==> src/rtl/mannix_job_sched.sv <==
// In-order job dispatcher for the FCC/POOL/CNN engines with one job in flight per engine and a serialised completion stream.
// Optional watchdog abort per busy engine is enabled by defining MANNIX_SCHED_TIMEOUT_EN.
module mannix_job_sched #(
  parameter int FIFO_DEPTH     = 8,
  parameter int TAG_W          = 4,
  parameter int LEVEL_W        = $clog2(FIFO_DEPTH) + 1,
  parameter int TIMEOUT_CYCLES = 65535
) (
  input  logic               clk,
  input  logic               rst_n,
  input  logic               cmd_valid,
  output logic               cmd_ready,
  input  logic [1:0]         cmd_engine,
  input  logic               cmd_barrier,
  input  logic [TAG_W-1:0]   cmd_tag,
  input  logic               sched_flush,
  output logic               fc_go,
  output logic               pool_go,
  output logic               cnn_go,
  input  logic               fc_done,
  input  logic               pool_done,
  input  logic               cnn_done,
  output logic               cmpl_valid,
  output logic [1:0]         cmpl_engine,
  output logic [TAG_W-1:0]   cmpl_tag,
  output logic               cmpl_err,
  output logic [LEVEL_W-1:0] fifo_level,
  output logic               sched_idle
);

  localparam int AW = $clog2(FIFO_DEPTH);
  localparam int NE = 3;

  typedef struct packed {
    logic [1:0]       engine;
    logic             barrier;
    logic [TAG_W-1:0] tag;
  } desc_t;

  typedef enum logic [1:0] {SLOT_IDLE, SLOT_BUSY, SLOT_PEND} slot_t;

  desc_t              mem [FIFO_DEPTH];
  logic [AW-1:0]      wr_ptr, rd_ptr;
  logic [LEVEL_W-1:0] count;
  logic               full, empty, push, pop;
  desc_t              head;

  slot_t              slot_q [NE];
  slot_t              slot_d [NE];
  logic [TAG_W-1:0]   slot_tag [NE];
  logic [NE-1:0]      slot_err_q, slot_err_d;
  logic               err_pend_q, err_pend_d;
  logic [TAG_W-1:0]   err_tag_q;

  logic [NE-1:0]      done_vec, tmo;
  logic [3:0]         eng_free;
  logic               all_idle, head_ok, dispatch, err_pop;
  logic               rep_vld, rep_err;
  logic [1:0]         rep_eng;
  logic [TAG_W-1:0]   rep_tag;

  assign full       = (count == LEVEL_W'(FIFO_DEPTH));
  assign empty      = (count == '0);
  assign cmd_ready  = !full && !sched_flush;
  assign push       = cmd_valid && cmd_ready;
  assign head       = mem[rd_ptr];
  assign fifo_level = count;
  assign done_vec   = {cnn_done, pool_done, fc_done};

  always_ff @(posedge clk) begin
    if (push) mem[wr_ptr] <= {cmd_engine, cmd_barrier, cmd_tag};
  end

  always_ff @(posedge clk or negedge rst_n) begin
    if (!rst_n) begin
      wr_ptr <= '0;
      rd_ptr <= '0;
      count  <= '0;
    end else begin
      if (push) wr_ptr <= wr_ptr + 1'b1;
      // Flush drops everything queued; a same-cycle pop has already been taken into a slot.
      if (sched_flush) begin
        rd_ptr <= wr_ptr;
        count  <= '0;
      end else begin
        if (pop) rd_ptr <= rd_ptr + 1'b1;
        if (push && !pop)      count <= count + 1'b1;
        else if (!push && pop) count <= count - 1'b1;
      end
    end
  end

  // Code 3 never occupies an engine, so it is always "free" for the head check.
  assign eng_free   = {1'b1, slot_q[2] == SLOT_IDLE, slot_q[1] == SLOT_IDLE, slot_q[0] == SLOT_IDLE};
  assign all_idle   = (&eng_free[2:0]) && !err_pend_q;
  assign head_ok    = !empty && !err_pend_q && eng_free[head.engine] && (!head.barrier || all_idle);
  assign dispatch   = head_ok && (head.engine != 2'd3);
  assign err_pop    = head_ok && (head.engine == 2'd3);
  assign pop        = head_ok;
  assign sched_idle = empty && all_idle;

`ifdef MANNIX_SCHED_TIMEOUT_EN
  localparam int CW = $clog2(TIMEOUT_CYCLES + 1);
  logic [CW-1:0] tmo_cnt [NE];

  always_ff @(posedge clk or negedge rst_n) begin
    if (!rst_n) begin
      for (int i = 0; i < NE; i++) tmo_cnt[i] <= '0;
    end else begin
      for (int i = 0; i < NE; i++) begin
        if (dispatch && head.engine == 2'(i)) tmo_cnt[i] <= '0;
        else if (slot_q[i] == SLOT_BUSY && tmo_cnt[i] != CW'(TIMEOUT_CYCLES)) tmo_cnt[i] <= tmo_cnt[i] + 1'b1;
      end
    end
  end

  always_comb begin
    tmo = '0;
    for (int i = 0; i < NE; i++) tmo[i] = (slot_q[i] == SLOT_BUSY) && (tmo_cnt[i] == CW'(TIMEOUT_CYCLES));
  end
`else
  assign tmo = '0;
`endif

  always_comb begin
    slot_d     = slot_q;
    slot_err_d = slot_err_q;
    err_pend_d = err_pend_q;
    rep_vld    = 1'b0;
    rep_eng    = 2'd0;
    rep_tag    = '0;
    rep_err    = 1'b0;
    for (int i = 0; i < NE; i++) begin
      if (slot_q[i] == SLOT_BUSY && (done_vec[i] || tmo[i])) begin
        slot_d[i]     = SLOT_PEND;
        slot_err_d[i] = !done_vec[i];
      end
    end
    // Descending scan so the lowest engine index (highest priority) wins.
    for (int i = NE - 1; i >= 0; i--) begin
      if (slot_d[i] == SLOT_PEND) begin
        rep_vld = 1'b1;
        rep_eng = 2'(i);
        rep_tag = slot_tag[i];
        rep_err = slot_err_d[i];
      end
    end
    if (!rep_vld && err_pend_q) begin
      rep_vld    = 1'b1;
      rep_eng    = 2'd3;
      rep_tag    = err_tag_q;
      rep_err    = 1'b1;
      err_pend_d = 1'b0;
    end
    for (int i = 0; i < NE; i++) begin
      if (rep_vld && rep_eng == 2'(i)) slot_d[i] = SLOT_IDLE;
      if (dispatch && head.engine == 2'(i)) begin
        slot_d[i]     = SLOT_BUSY;
        slot_err_d[i] = 1'b0;
      end
    end
    if (err_pop) err_pend_d = 1'b1;
  end

  always_ff @(posedge clk or negedge rst_n) begin
    if (!rst_n) begin
      for (int i = 0; i < NE; i++) begin
        slot_q[i]   <= SLOT_IDLE;
        slot_tag[i] <= '0;
      end
      slot_err_q  <= '0;
      err_pend_q  <= 1'b0;
      err_tag_q   <= '0;
      fc_go       <= 1'b0;
      pool_go     <= 1'b0;
      cnn_go      <= 1'b0;
      cmpl_valid  <= 1'b0;
      cmpl_engine <= 2'd0;
      cmpl_tag    <= '0;
      cmpl_err    <= 1'b0;
    end else begin
      for (int i = 0; i < NE; i++) begin
        slot_q[i] <= slot_d[i];
        if (dispatch && head.engine == 2'(i)) slot_tag[i] <= head.tag;
      end
      slot_err_q  <= slot_err_d;
      err_pend_q  <= err_pend_d;
      if (err_pop) err_tag_q <= head.tag;
      fc_go       <= dispatch && (head.engine == 2'd0);
      pool_go     <= dispatch && (head.engine == 2'd1);
      cnn_go      <= dispatch && (head.engine == 2'd2);
      cmpl_valid  <= rep_vld;
      cmpl_engine <= rep_eng;
      cmpl_tag    <= rep_tag;
      cmpl_err    <= rep_err;
    end
  end

endmodule
==> config.mk <==
export PLATFORM = asap7
export DESIGN_NAME = mannix_job_sched
export DESIGN_NICKNAME = d
export VERILOG_FILES = /design/src/rtl/mannix_job_sched.sv
export SDC_FILE = /design/constraint.sdc
export NUM_CORES = 1
export LEC_CHECK = 0
export ABC_AREA = 0
export BUFFER_PORTS_ARGS = -buffer_cell BUFx2_ASAP7_75t_R
export CELL_PAD_IN_SITES_DETAIL_PLACEMENT = 0
export CELL_PAD_IN_SITES_GLOBAL_PLACEMENT = 1
export CORE_UTILIZATION = 51
export CORNER = BC
export CTS_BUF_LIST = BUFx4_ASAP7_75t_R BUFx8_ASAP7_75t_R
export DETAILED_ROUTE_END_ITERATION = 7
export GPL_ROUTABILITY_DRIVEN = 1
export PLACE_DENSITY_LB_ADDON = 0.1
export SYNTH_ARGS = -nofsm -noshare
export SYNTH_HDL_FRONTEND = slang
export SYNTH_SLANG_ARGS = --single-unit
==> constraint.sdc <==
# times in ps, capacitances in fF
create_clock -name clk -period 380 [get_ports clk]
set_clock_uncertainty 20 [all_clocks]
set_input_delay 57 -clock clk [delete_from_list [all_inputs] [get_ports clk]]
set_output_delay 57 -clock clk [all_outputs]
set_load 2 [all_outputs]
==> results of run 1 <==
==> layout make-up <==
type                    count  area [sq um]  share of cell area [%]
clock buffers              10          1.02                    1.26
clock inverters             6         0.773                   0.957
inverters                  53          2.38                    2.94
multi-input cells         356          34.9                    43.3
flip-flops and latches    103          34.1                    42.3
well taps                  88          2.57                    3.18
tie cells                  47          2.06                    2.55
repair buffers             38          2.87                    3.56
==> Yosys cell counts, types with 3 or more instances <==
library cell	n	area share, %
NOR2x1_ASAP7_75t_R	56	6.6
AND2x2_ASAP7_75t_R	17	2.0
AOI21x1_ASAP7_75t_R	3	0.47
OAI21x1_ASAP7_75t_R	17	2.7
BUFx2_ASAP7_75t_R	22	2.2
AND4x1_ASAP7_75t_R	7	0.96
DFFASRHQNx1_ASAP7_75t_R	47	24
OR3x1_ASAP7_75t_R	19	2.2
AO21x1_ASAP7_75t_R	72	8.5
XNOR2x2_ASAP7_75t_R	4	0.86
OR2x2_ASAP7_75t_R	13	1.5
OA211x2_ASAP7_75t_R	24	3.8
OR4x1_ASAP7_75t_R	9	1.2
AND3x1_ASAP7_75t_R	10	1.2
INVx1_ASAP7_75t_R	49	2.9
INVx2_ASAP7_75t_R	4	0.31
NAND2x1_ASAP7_75t_R	51	6.0
BUFx3_ASAP7_75t_R	6	0.71
OA21x2_ASAP7_75t_R	34	4.7
OAI22x1_ASAP7_75t_R	3	0.59
DFFHQNx1_ASAP7_75t_R	56	22
==> flip-flops by register name, indices dropped and copies added (netlist names) <==
name,count
slot_err_q,3
slot_q,6
err_pend_q,1
pool_go,1
cmpl_err,1
fifo_level,4
cmpl_engine,2
cnn_go,1
fc_go,1
cmpl_tag,4
cmpl_valid,1
rd_ptr,3
err_tag_q,4
mem,56
slot_tag,12
wr_ptr,3
==> per-layer routing <==
layer  up-vias  share of wire [%]  global-route usage, %
M7           -                  0                      0
M6           0                  0                      0
M4          25                6.2                   2.37
M1        1905                  -                      -
M2        2641                 43                   20.1
M5           0                2.1                   2.28
M3         181                 49                   16.9
==> per-stage QoR <==
stage	setup slack, ps	hold WS, ps
after floorplan	74.4	17.4
after global placement	60.1	19.1
after detailed placement	55.7	18.7
after CTS	50.5	0.963
after global routing	39.9	1.68
final	48.5	3.70
==> worst paths after layout <==
check | endpoint | start | cells after the start | slack (ps)
worst max register to register | fifo_level[2] | rd_ptr[0] | 9 | 49
min in group asynchronous | pool_go | rst_n | 1 | 14
worst min-delay path | slot_q[0] | cnn_done | 3 | 4
worst max-delay path | fifo_level[2] | rd_ptr[0] | 9 | 49
worst min register to register | cmpl_tag[2] | err_tag_q[2] | 1 | 17
max in group asynchronous | cmpl_engine[1] | rst_n | 1 | 292
==> power groups by stage <==
stage / Sequential, uW / Clock [uW] / Combinational [uW]
after floorplan: 862 / 0 / 1070
after global placement: 891 / 0 / 1120
after detailed placement: 891 / 0 / 1120
after CTS: 877 / 225 / 1130
after global routing: 890 / 236 / 1180
final: 877 / 220 / 1130
==> worst reg2reg max path: cells and delay by family (launching register included) <==
family | cells | stage delay (ps)
AO/OA/AOI/OAI | 5 | 113
buffers and inverters | 2 | 59
flip-flops | 1 | 62
AND/OR/NAND/NOR | 2 | 65
==> kinds of logic after synthesis <==
group           Yosys count  share of synthesized area [%]
buf+inv                  84                           6.82
xor+xnor                  5                           1.10
other cells               1                         0.0590
compound gates          164                           23.0
flops                   103                           46.0
simple gates            187                           23.0
==> run summary, run 1 <==
========================================================================================
M3 layer wire length in the routed design                                         635 um
Crit path capture type                                                              flop
Register bit total from synthesis                                                    103
Worst Setup Start Kind                                                              flop
Most frequent cells in the layout                                           AO21x1_ASAP7_75t_R, NOR2x1_ASAP7_75t_R, DFFHQNx1_ASAP7_75t_R
Die Span X                                                                       14.1 um
Via-to-Cell Ratio                                                                   6.78
Hold buffer count at cts                                                               0
Final worst path period need                                                      331 ps
Clock Sink Count                                                                     103
Setup TNS after final layout                                                        0 ps
Antenna diodes                                                                         0
Number of library cell types mapped by synthesis                                      37
Share of flip-flops with an asynchronous set or reset after synthesis              45.6%
Worst-path clk slew                                                                23 ps
Initial Utilization                                                                52.1%
Number of iterations in the first detailed-routing pass                                2
Gate count after technology mapping                                                  544
Ratio of cells with drive above 1 in the final layout                              25.6%
Violation count after the first detailed-routing iteration                            92
Average wire length per cell after detail routing                                1.86 um
Wire length reported by the detailed router                                      1310 um
Power after layout                                                               2220 uW
Placed instance area                                                          78.9 sq um
Deepest clock path buffer count                                                        2
Cell area power density                                                     27500 nW/um^2
Total number of vias                                                                4752
Sequential share of power                                                          39.4%
Count of buffers added by post-CTS timing repair for setup                             0
Deepest level of the CTS H-tree                                                        3
Fmax                                                                            3020 MHz
Synth Flop Type                                                             DFFHQNx1_ASAP7_75t_R
Number of routed nets with antenna violations                                          0
Crit path kind                                                              flop to flop
RSZ-0062 raised after global routing                                               false
Combinational share of power                                                       50.7%
Leading cell type in the layout, fill and taps excluded                     AO21x1_ASAP7_75t_R
Number of gates resized after CTS                                                      0
Pin slew with the least headroom to its limit                                     164 ps
Clock network latency to the later pin of the worst-skew pair                      51 ps
Vertical extent of the die                                                       14.1 um
Number of non-filler instances in the completed layout                               701
M2 layer wirelength in the final routing                                          563 um
Cts bufs inserted                                                                      9
Largest net degree at the start of global routing                                     48
Slew headroom                                                                      48.6%
Number of port buffers                                                                30
Number of warning messages in the yosys log                                            1
Mean cell area of the mapped netlist                                         0.136 sq um
Pint                                                                             1370 uW
Post-Syn Area                                                                 74.2 sq um
Net switching fraction of the power                                                38.2%
Gpl congestion                                                                     0.540
IO Pins                                                                               31
Cell leakage power                                                             0.0422 uW
Most prevalent standard cell on the critical path                           OR4x1_ASAP7_75t_R
Number of buffers and inverters on the critical path                                   2
FILL cells                                                                           762
Max Transition Viols Final                                                             0
Arrival time reported for the critical path endpoint                              349 ps
Design area                                                                   80.8 sq um
Relative area change from synthesis to final layout                                8.84%
Longest individual stage delay on the worst path                                   62 ps
Critical path, cell by cell                                                 INVx2, AO211x2, OA211x2, OR4x1, AO32x1, BUFx3, OR4x1, OAI22x1, AO222x2
Number of nets in the layout                                                         622
Area of the core region                                                        142 sq um
Number of instances in the placed design                                             684
First-pass GRT wire length                                                       2140 um
Final number of setup-violating endpoints                                              0
Run status                                                                     completed
Highest-delay cell along the critical path                                  DFFASRHQNx1_ASAP7_75t_R
Psw                                                                               848 uW
Reported max-cap violation count                                                       0
Proportion of synthesized chip area in sequential cells                            46.0%
Worst path required time                                                          397 ps
Util after Layout                                                                  56.7%
Worst hold path type                                                        primary input to flop
Kind of cell adding the most delay to the critical path                     compound AO/OA/AOI/OAI gates
TritonCTS clock tree                                                                done
Full die area                                                                  198 sq um
Amount of wire on M4 after detailed routing                                        81 um
Final Cycle Share                                                                  87.2%
Total half-perimeter wirelength after legalization and detailed placement         902 um
DRC violations left                                                                    0
Number of standard-cell rows in the floorplan                                         44
Worst vdd ir                                                                     5.48 mV
GR Overflow Total                                                                      0
Final count of hold timing violations                                                  0
Crit-path max FO                                                                      16
GRT Overall Usage                                                                  8.51%
Library cell used as clock root buffer                                      BUFx4_ASAP7_75t_R
Via count of the first global-routing pass                                          4355
Clock share of power                                                                9.9%
========================================================================================
(Power assumes the default switching activity.)
==> run 2: changes to the inputs <==
--- a/config.mk
+++ b/config.mk
@@ -11,2 +11,3 @@
 export CELL_PAD_IN_SITES_GLOBAL_PLACEMENT = 1
+export CORE_MARGIN = 1.5
 export CORE_UTILIZATION = 51
--- a/constraint.sdc
+++ b/constraint.sdc
@@ -5,2 +5,2 @@
 set_output_delay 57 -clock clk [all_outputs]
-set_load 2 [all_outputs]
+set_load 10 [all_outputs]
==> run summary, run 2 (synthesized netlist as in run 1, its figures left out) <==
========================================================================================
First-pass GRT wire length                                                       2130 um   -0.47%
Crit-path max FO                                                                      16   unchanged
Library cell used as clock root buffer                                      BUFx4_ASAP7_75t_R
Gpl congestion                                                                     0.528   -2.3%
Final count of hold timing violations                                                  0   unchanged
Vertical extent of the die                                                       15.1 um   +7.1%
Number of routed nets with antenna violations                                          0   unchanged
Ratio of cells with drive above 1 in the final layout                              25.3%   -0.28 points
Worst hold stages                                                                      3   unchanged
Number of gates resized after CTS                                                      0   unchanged
Number of port buffers                                                                30   unchanged
Area occupied by multi-input gates                                            34.9 sq um   unchanged
Fmax                                                                            3020 MHz   +0.23%
Deepest level of the CTS H-tree                                                        3   unchanged
Arrival time reported for the critical path endpoint                              348 ps   about the same
Number of iterations in the first detailed-routing pass                                4   +2
GRT Overall Usage                                                                  7.19%   -1.3 points
DRC violations left                                                                    0   unchanged
Largest net degree at the start of global routing                                     48   unchanged
Number of nets in the layout                                                         621   -0.16%
Leading cell type in the layout, fill and taps excluded                     AO21x1_ASAP7_75t_R
Place WS                                                                         55.0 ps   -0.714 ps
Violation count after the first detailed-routing iteration                            81   -12%
Die Span X                                                                       15.1 um   +7.1%
Clock Sink Count                                                                     103   unchanged
RSZ-0062 raised after global routing                                               false
Flip-flop and latch area                                                      34.1 sq um   unchanged
Worst path required time                                                          397 ps   about the same
Largest register by flop count                                                       mem
Reported max-cap violation count                                                       0   unchanged
Wire length reported by the detailed router                                      1320 um   +1.3%
Setup TNS after final layout                                                        0 ps   unchanged
Cell leakage power                                                             0.0422 uW   +0.13%
Total number of vias                                                                4806   +1.1%
FILL cells                                                                           803   +5.4%
Largest register FFs                                                                  56   unchanged
Cts bufs inserted                                                                      9   unchanged
Antenna diodes                                                                         0   unchanged
GR Overflow Total                                                                      0   unchanged
Most frequent cells in the layout                                           AO21x1_ASAP7_75t_R, NOR2x1_ASAP7_75t_R, DFFHQNx1_ASAP7_75t_R
Hold buffer count at cts                                                               0   unchanged
TritonCTS clock tree                                                                done
Final Cycle Share                                                                  87.0%   -0.20 points
Final number of setup-violating endpoints                                              0   unchanged
Number of standard-cell rows in the floorplan                                         44   unchanged
Worst hold path type                                                        primary input to flop
Deepest clock path buffer count                                                        2   unchanged
Pin slew with the least headroom to its limit                                     168 ps   +3.38 ps
Final worst path period need                                                      331 ps   -0.749 ps
Initial Utilization                                                                51.9%   -0.23 points
Worst vdd ir                                                                     5.86 mV   +7.0%
Via count of the first global-routing pass                                          4369   +0.32%
Count of buffers added by post-CTS timing repair for setup                             0   unchanged
Full die area                                                                  227 sq um   +15%
Crit path capture type                                                              flop
Registers with the most flip-flops                                          mem x56, slot_tag x12, slot_q x6
Area of the core region                                                        143 sq um   +0.45%
Via-to-Cell Ratio                                                                   6.87   +1.3%
Slew headroom                                                                      47.6%   -1.1 points
Crit path kind                                                              flop to flop
Relative area change from synthesis to final layout                                8.59%
Run status                                                                     completed
Clock network latency to the later pin of the worst-skew pair                      51 ps   about the same
Cell area power density                                                     28600 nW/um^2   +4.0%
Average wire length per cell after detail routing                                1.89 um   +1.4%
Worst Setup Start Kind                                                              flop
Max Transition Viols Final                                                             0   unchanged
Flop-to-flop setup slack                                                           49 ps   about the same
Worst-path clk slew                                                                22 ps   about the same
Worst Reg2Reg Path Length in Cells                                                     9   unchanged
Minimum setup slack in the final design                                          49.3 ps   +0.749 ps
Total half-perimeter wirelength after legalization and detailed placement         932 um   +3.3%
IO Pins                                                                               31   unchanged
========================================================================================
[run 2: cell count changes in the layout (fill, tap and decap cells not counted)]
| cell | before | now |
|---|---|---|
| INVx4_ASAP7_75t_R | 2 | 1 |
| INVx3_ASAP7_75t_R | 2 | 0 |
| CKINVDCx6p67_ASAP7_75t_R | 1 | 0 |
| INVx2_ASAP7_75t_R | 4 | 5 |
| BUFx4_ASAP7_75t_R | 10 | 9 |
| INVx1_ASAP7_75t_R | 49 | 50 |
| INVx6_ASAP7_75t_R | 0 | 1 |
| BUFx2_ASAP7_75t_R | 31 | 30 |
| BUFx8_ASAP7_75t_R | 0 | 2 |
[run 2: path summary, 6_finish.rpt]
kind                                  to    startpoint
max in group asynchronous        pool_go         rst_n
min in group asynchronous  fifo_level[2]         rst_n
setup / recovery           fifo_level[2]     rd_ptr[0]
setup reg to reg           fifo_level[2]     rd_ptr[0]
hold / removal                 slot_q[4]       fc_done
hold reg to reg              cmpl_tag[3]  err_tag_q[3]
[run 2: final cells by class]
cell class / count / share of cell area, %
timing repair buffer: 37 / 3.47
multi-input combinational: 356 / 43.4
clock inverter: 5 / 0.507
inverter: 53 / 2.95
clock buffer: 11 / 1.57
tie: 47 / 2.55
tap: 88 / 3.18
sequential: 103 / 42.4
[run 2: report_power, final]
part / internal [uW] / switching [uW] / leakage (uW)
Clock: 88.5 / 142 / 0.00128
Sequential: 716 / 167 / 0.0138
Combinational: 585 / 609 / 0.0272
Total: 1390 / 917 / 0.0422
[run 2: worst max-delay path, stage by stage, from the launching register on]
cell	delay (ps)
DFFASRHQNx1_ASAP7_75t_R	62
INVx2_ASAP7_75t_R	30
AO211x2_ASAP7_75t_R	21
OA211x2_ASAP7_75t_R	30
OR4x1_ASAP7_75t_R	26
AO32x1_ASAP7_75t_R	28
BUFx3_ASAP7_75t_R	27
OR4x1_ASAP7_75t_R	36
OAI22x1_ASAP7_75t_R	12
AO222x2_ASAP7_75t_R	21
[run 2: stage by stage]
stage          hold WS, ps  utilization [%]  cells  power, uW  cell area, sq um
3_5_place_dp          19.2             55.1    684       2090              78.9
4_1_cts               1.86             56.3    700       2310              80.6
5_1_grt               1.84             56.3    700       2390              80.6
3_3_place_gp          18.9             55.1    684       2080              78.9
2_1_floorplan         17.4                -    590       2010              76.2
6_report              3.79             56.3    700       2310              80.6
[run 2: layer usage]
metal / part of all wire [%] / routed length, um / GRT usage (%) / up-vias
M4: 6.6 / 87 / 1.52 / 26
M6: 0 / 0 / 0 / 0
M2: 43 / 575 / 17.3 / 2668
M7: 0 / 0 / 0 / -
M3: 48 / 633 / 14.1 / 209
M1: - / - / - / 1903
M5: 2.1 / 28 / 2.08 / 0
==> run 3: changes to the inputs <==
CORE_UTILIZATION = 35   (was 51)
==> run summary, run 3 (synthesized netlist as in run 1, its figures left out) <==
========================================================================================
GRT Overall Usage                                                                  5.90%   -1.3 points
Total number of vias                                                                4806   unchanged
RSZ-0062 raised after global routing                                               false
Crit path capture type                                                              flop
Average wire length per cell after detail routing                                2.03 um   +7.6%
Startpoint of the most critical hold path                                      pool_done
Flip-flop and latch area                                                      34.1 sq um   unchanged
M3 layer wire length in the routed design                                         714 um   +13%
Cell leakage power                                                             0.0422 uW   about the same
Worst vdd ir                                                                     5.65 mV   -3.5%
Worst Reg2Reg Path Length in Cells                                                    10   +1
Worst hold stages                                                                      3   unchanged
Ratio of cells with drive above 1 in the final layout                              25.5%   +0.16 points
Clock share of power                                                                9.7%   -0.3 points
IO Pins                                                                               31   unchanged
Max Transition Viols Final                                                             0   unchanged
Setup TNS after final layout                                                        0 ps   unchanged
GR Overflow Total                                                                      0   unchanged
First-pass GRT wire length                                                       2300 um   +8.4%
Final count of hold timing violations                                                  0   unchanged
Number of iterations in the first detailed-routing pass                                3   -1
Antenna diodes                                                                         0   unchanged
Final worst path period need                                                      339 ps   +8.70 ps
Worst Setup Start Kind                                                              flop
Worst hold path type                                                        primary input to flop
Area occupied by multi-input gates                                            34.9 sq um   unchanged
Amount of wire on M4 after detailed routing                                        62 um   -29%
M2 layer wirelength in the final routing                                          656 um   +14%
Slew headroom                                                                      46.3%   -1.3 points
Reported max-cap violation count                                                       0   unchanged
Pin slew with the least headroom to its limit                                     172 ps   +4.16 ps
Final number of setup-violating endpoints                                              0   unchanged
Crit-path max FO                                                                      28   +12
Number of standard-cell rows in the floorplan                                         53   +20%
Library cell used as clock root buffer                                      BUFx4_ASAP7_75t_R
Initial Utilization                                                                35.7%   -16 points
Number of nets in the layout                                                         621   unchanged
Final Cycle Share                                                                  89.3%   +2.3 points
Run status                                                                     completed
Via count of the first global-routing pass                                          4393   +0.55%
Hold buffer count at cts                                                               0   unchanged
Net switching fraction of the power                                                39.9%   +0.17 points
Count of buffers added by post-CTS timing repair for setup                             0   unchanged
Clock Sink Count                                                                     103   unchanged
Gpl congestion                                                                     0.536   +1.5%
Largest register FFs                                                                  56   unchanged
Most frequent cells in the layout                                           AO21x1_ASAP7_75t_R, NOR2x1_ASAP7_75t_R, DFFHQNx1_ASAP7_75t_R
Crit path kind                                                              flop to flop
Deepest level of the CTS H-tree                                                        3   unchanged
Combinational share of power                                                       52.4%   +0.6 points
Reg-to-reg critical path startpoint                                            rd_ptr[0]
Largest net degree at the start of global routing                                     48   unchanged
Deepest clock path buffer count                                                        2   unchanged
Registers with the most flip-flops                                          mem x56, slot_tag x12, slot_q x6
Vertical extent of the die                                                       17.6 um   +17%
Number of gates resized after CTS                                                      0   unchanged
Wire length reported by the detailed router                                      1460 um   +10%
Worst-path clk slew                                                                23 ps   about the same
TritonCTS clock tree                                                                done
Clock network latency to the later pin of the worst-skew pair                      50 ps   about the same
Largest register by flop count                                                       mem
Fmax                                                                            2950 MHz   -2.6%
Area of the core region                                                        208 sq um   +45%
Sequential share of power                                                          37.9%   -0.3 points
Cell area power density                                                     28500 nW/um^2   -0.41%
Pint                                                                             1390 uW   about the same
Violation count after the first detailed-routing iteration                            81   unchanged
Minimum setup slack in the final design                                          40.6 ps   -8.70 ps
FILL cells                                                                          1071   +33%
Leading cell type in the layout, fill and taps excluded                     AO21x1_ASAP7_75t_R
DRC violations left                                                                    0   unchanged
Relative area change from synthesis to final layout                                9.25%
Power after layout                                                               2310 uW   +0.20%
Number of routed nets with antenna violations                                          0   unchanged
Psw                                                                               923 uW   +0.62%
Arrival time reported for the critical path endpoint                              356 ps   +8 ps
Die Span X                                                                       17.6 um   +17%
Full die area                                                                  308 sq um   +36%
Place WS                                                                         45.9 ps   -9.07 ps
Number of port buffers                                                                30   unchanged
Total half-perimeter wirelength after legalization and detailed placement        1010 um   +8.8%
CP Launch Point                                                                rd_ptr[0]
Via-to-Cell Ratio                                                                   6.69   -2.5%
Worst path required time                                                          397 ps   about the same
Cts bufs inserted                                                                      9   unchanged
========================================================================================
[run 3: final cells by class]
| cell class | instances | share of cell area (%) |
|---|---|---|
| Sequential cell | 103 | 42.1 |
| Clock buffer | 13 | 1.64 |
| Tie cell | 47 | 2.54 |
| Clock inverter | 3 | 0.342 |
| Inverter | 53 | 2.93 |
| Timing Repair Buffer | 37 | 3.51 |
| Tap cell | 106 | 3.81 |
| Multi-Input combinational cell | 356 | 43.1 |
[run 3: final timing paths]
check	slack, ps	to
min in group asynchronous	12	cmpl_tag[3]
worst max-delay path	41	fifo_level[2]
max in group asynchronous	287	wr_ptr[0]
worst min register to register	19	slot_err_q[0]
worst min-delay path	5	slot_q[2]
worst max register to register	41	fifo_level[2]
[run 3: power by group through the flow]
stage / logic, uW / clock network [uW] / registers (uW)
2_1_floorplan: 1150 / 0 / 862
3_3_place_gp: 1210 / 0 / 893
3_5_place_dp: 1210 / 0 / 892
4_1_cts: 1220 / 231 / 877
5_1_grt: 1270 / 240 / 890
6_report: 1210 / 225 / 876
[run 3: through the flow]
| stage | util, % | hold slack [ps] | instances | area, sq um |
|---|---|---|---|---|
| 6_report | 39.0 | 5.26 | 718 | 81.1 |
| 5_1_grt | 39.0 | 3.01 | 718 | 81.1 |
| 4_1_cts | 39.0 | 0.607 | 717 | 81.0 |
| 3_5_place_dp | 38.2 | 19.4 | 701 | 79.4 |
| 3_3_place_gp | 38.2 | 19.3 | 701 | 79.4 |
| 2_1_floorplan | - | 17.4 | 590 | 76.2 |
[run 3: worst max-delay path: stages, from the launching register on]
cell and delay, ps:
DFFASRHQNx1_ASAP7_75t_R 58, BUFx6f_ASAP7_75t_R 29, AND2x4_ASAP7_75t_R 20, AO21x1_ASAP7_75t_R 15, OA211x2_ASAP7_75t_R 27, OR4x1_ASAP7_75t_R 27, AO32x1_ASAP7_75t_R 28, BUFx3_ASAP7_75t_R 27
OR4x1_ASAP7_75t_R 36, OAI22x1_ASAP7_75t_R 13, AO222x2_ASAP7_75t_R 21
[run 3: routing by layer]
metal | share of wire, % | GRT usage (%)
M2 | 45 | 14.0
M3 | 49 | 11.8
M4 | 4.2 | 1.52
M5 | 1.9 | 1.41
M6 | 0 | 0
M7 | 0 | 0
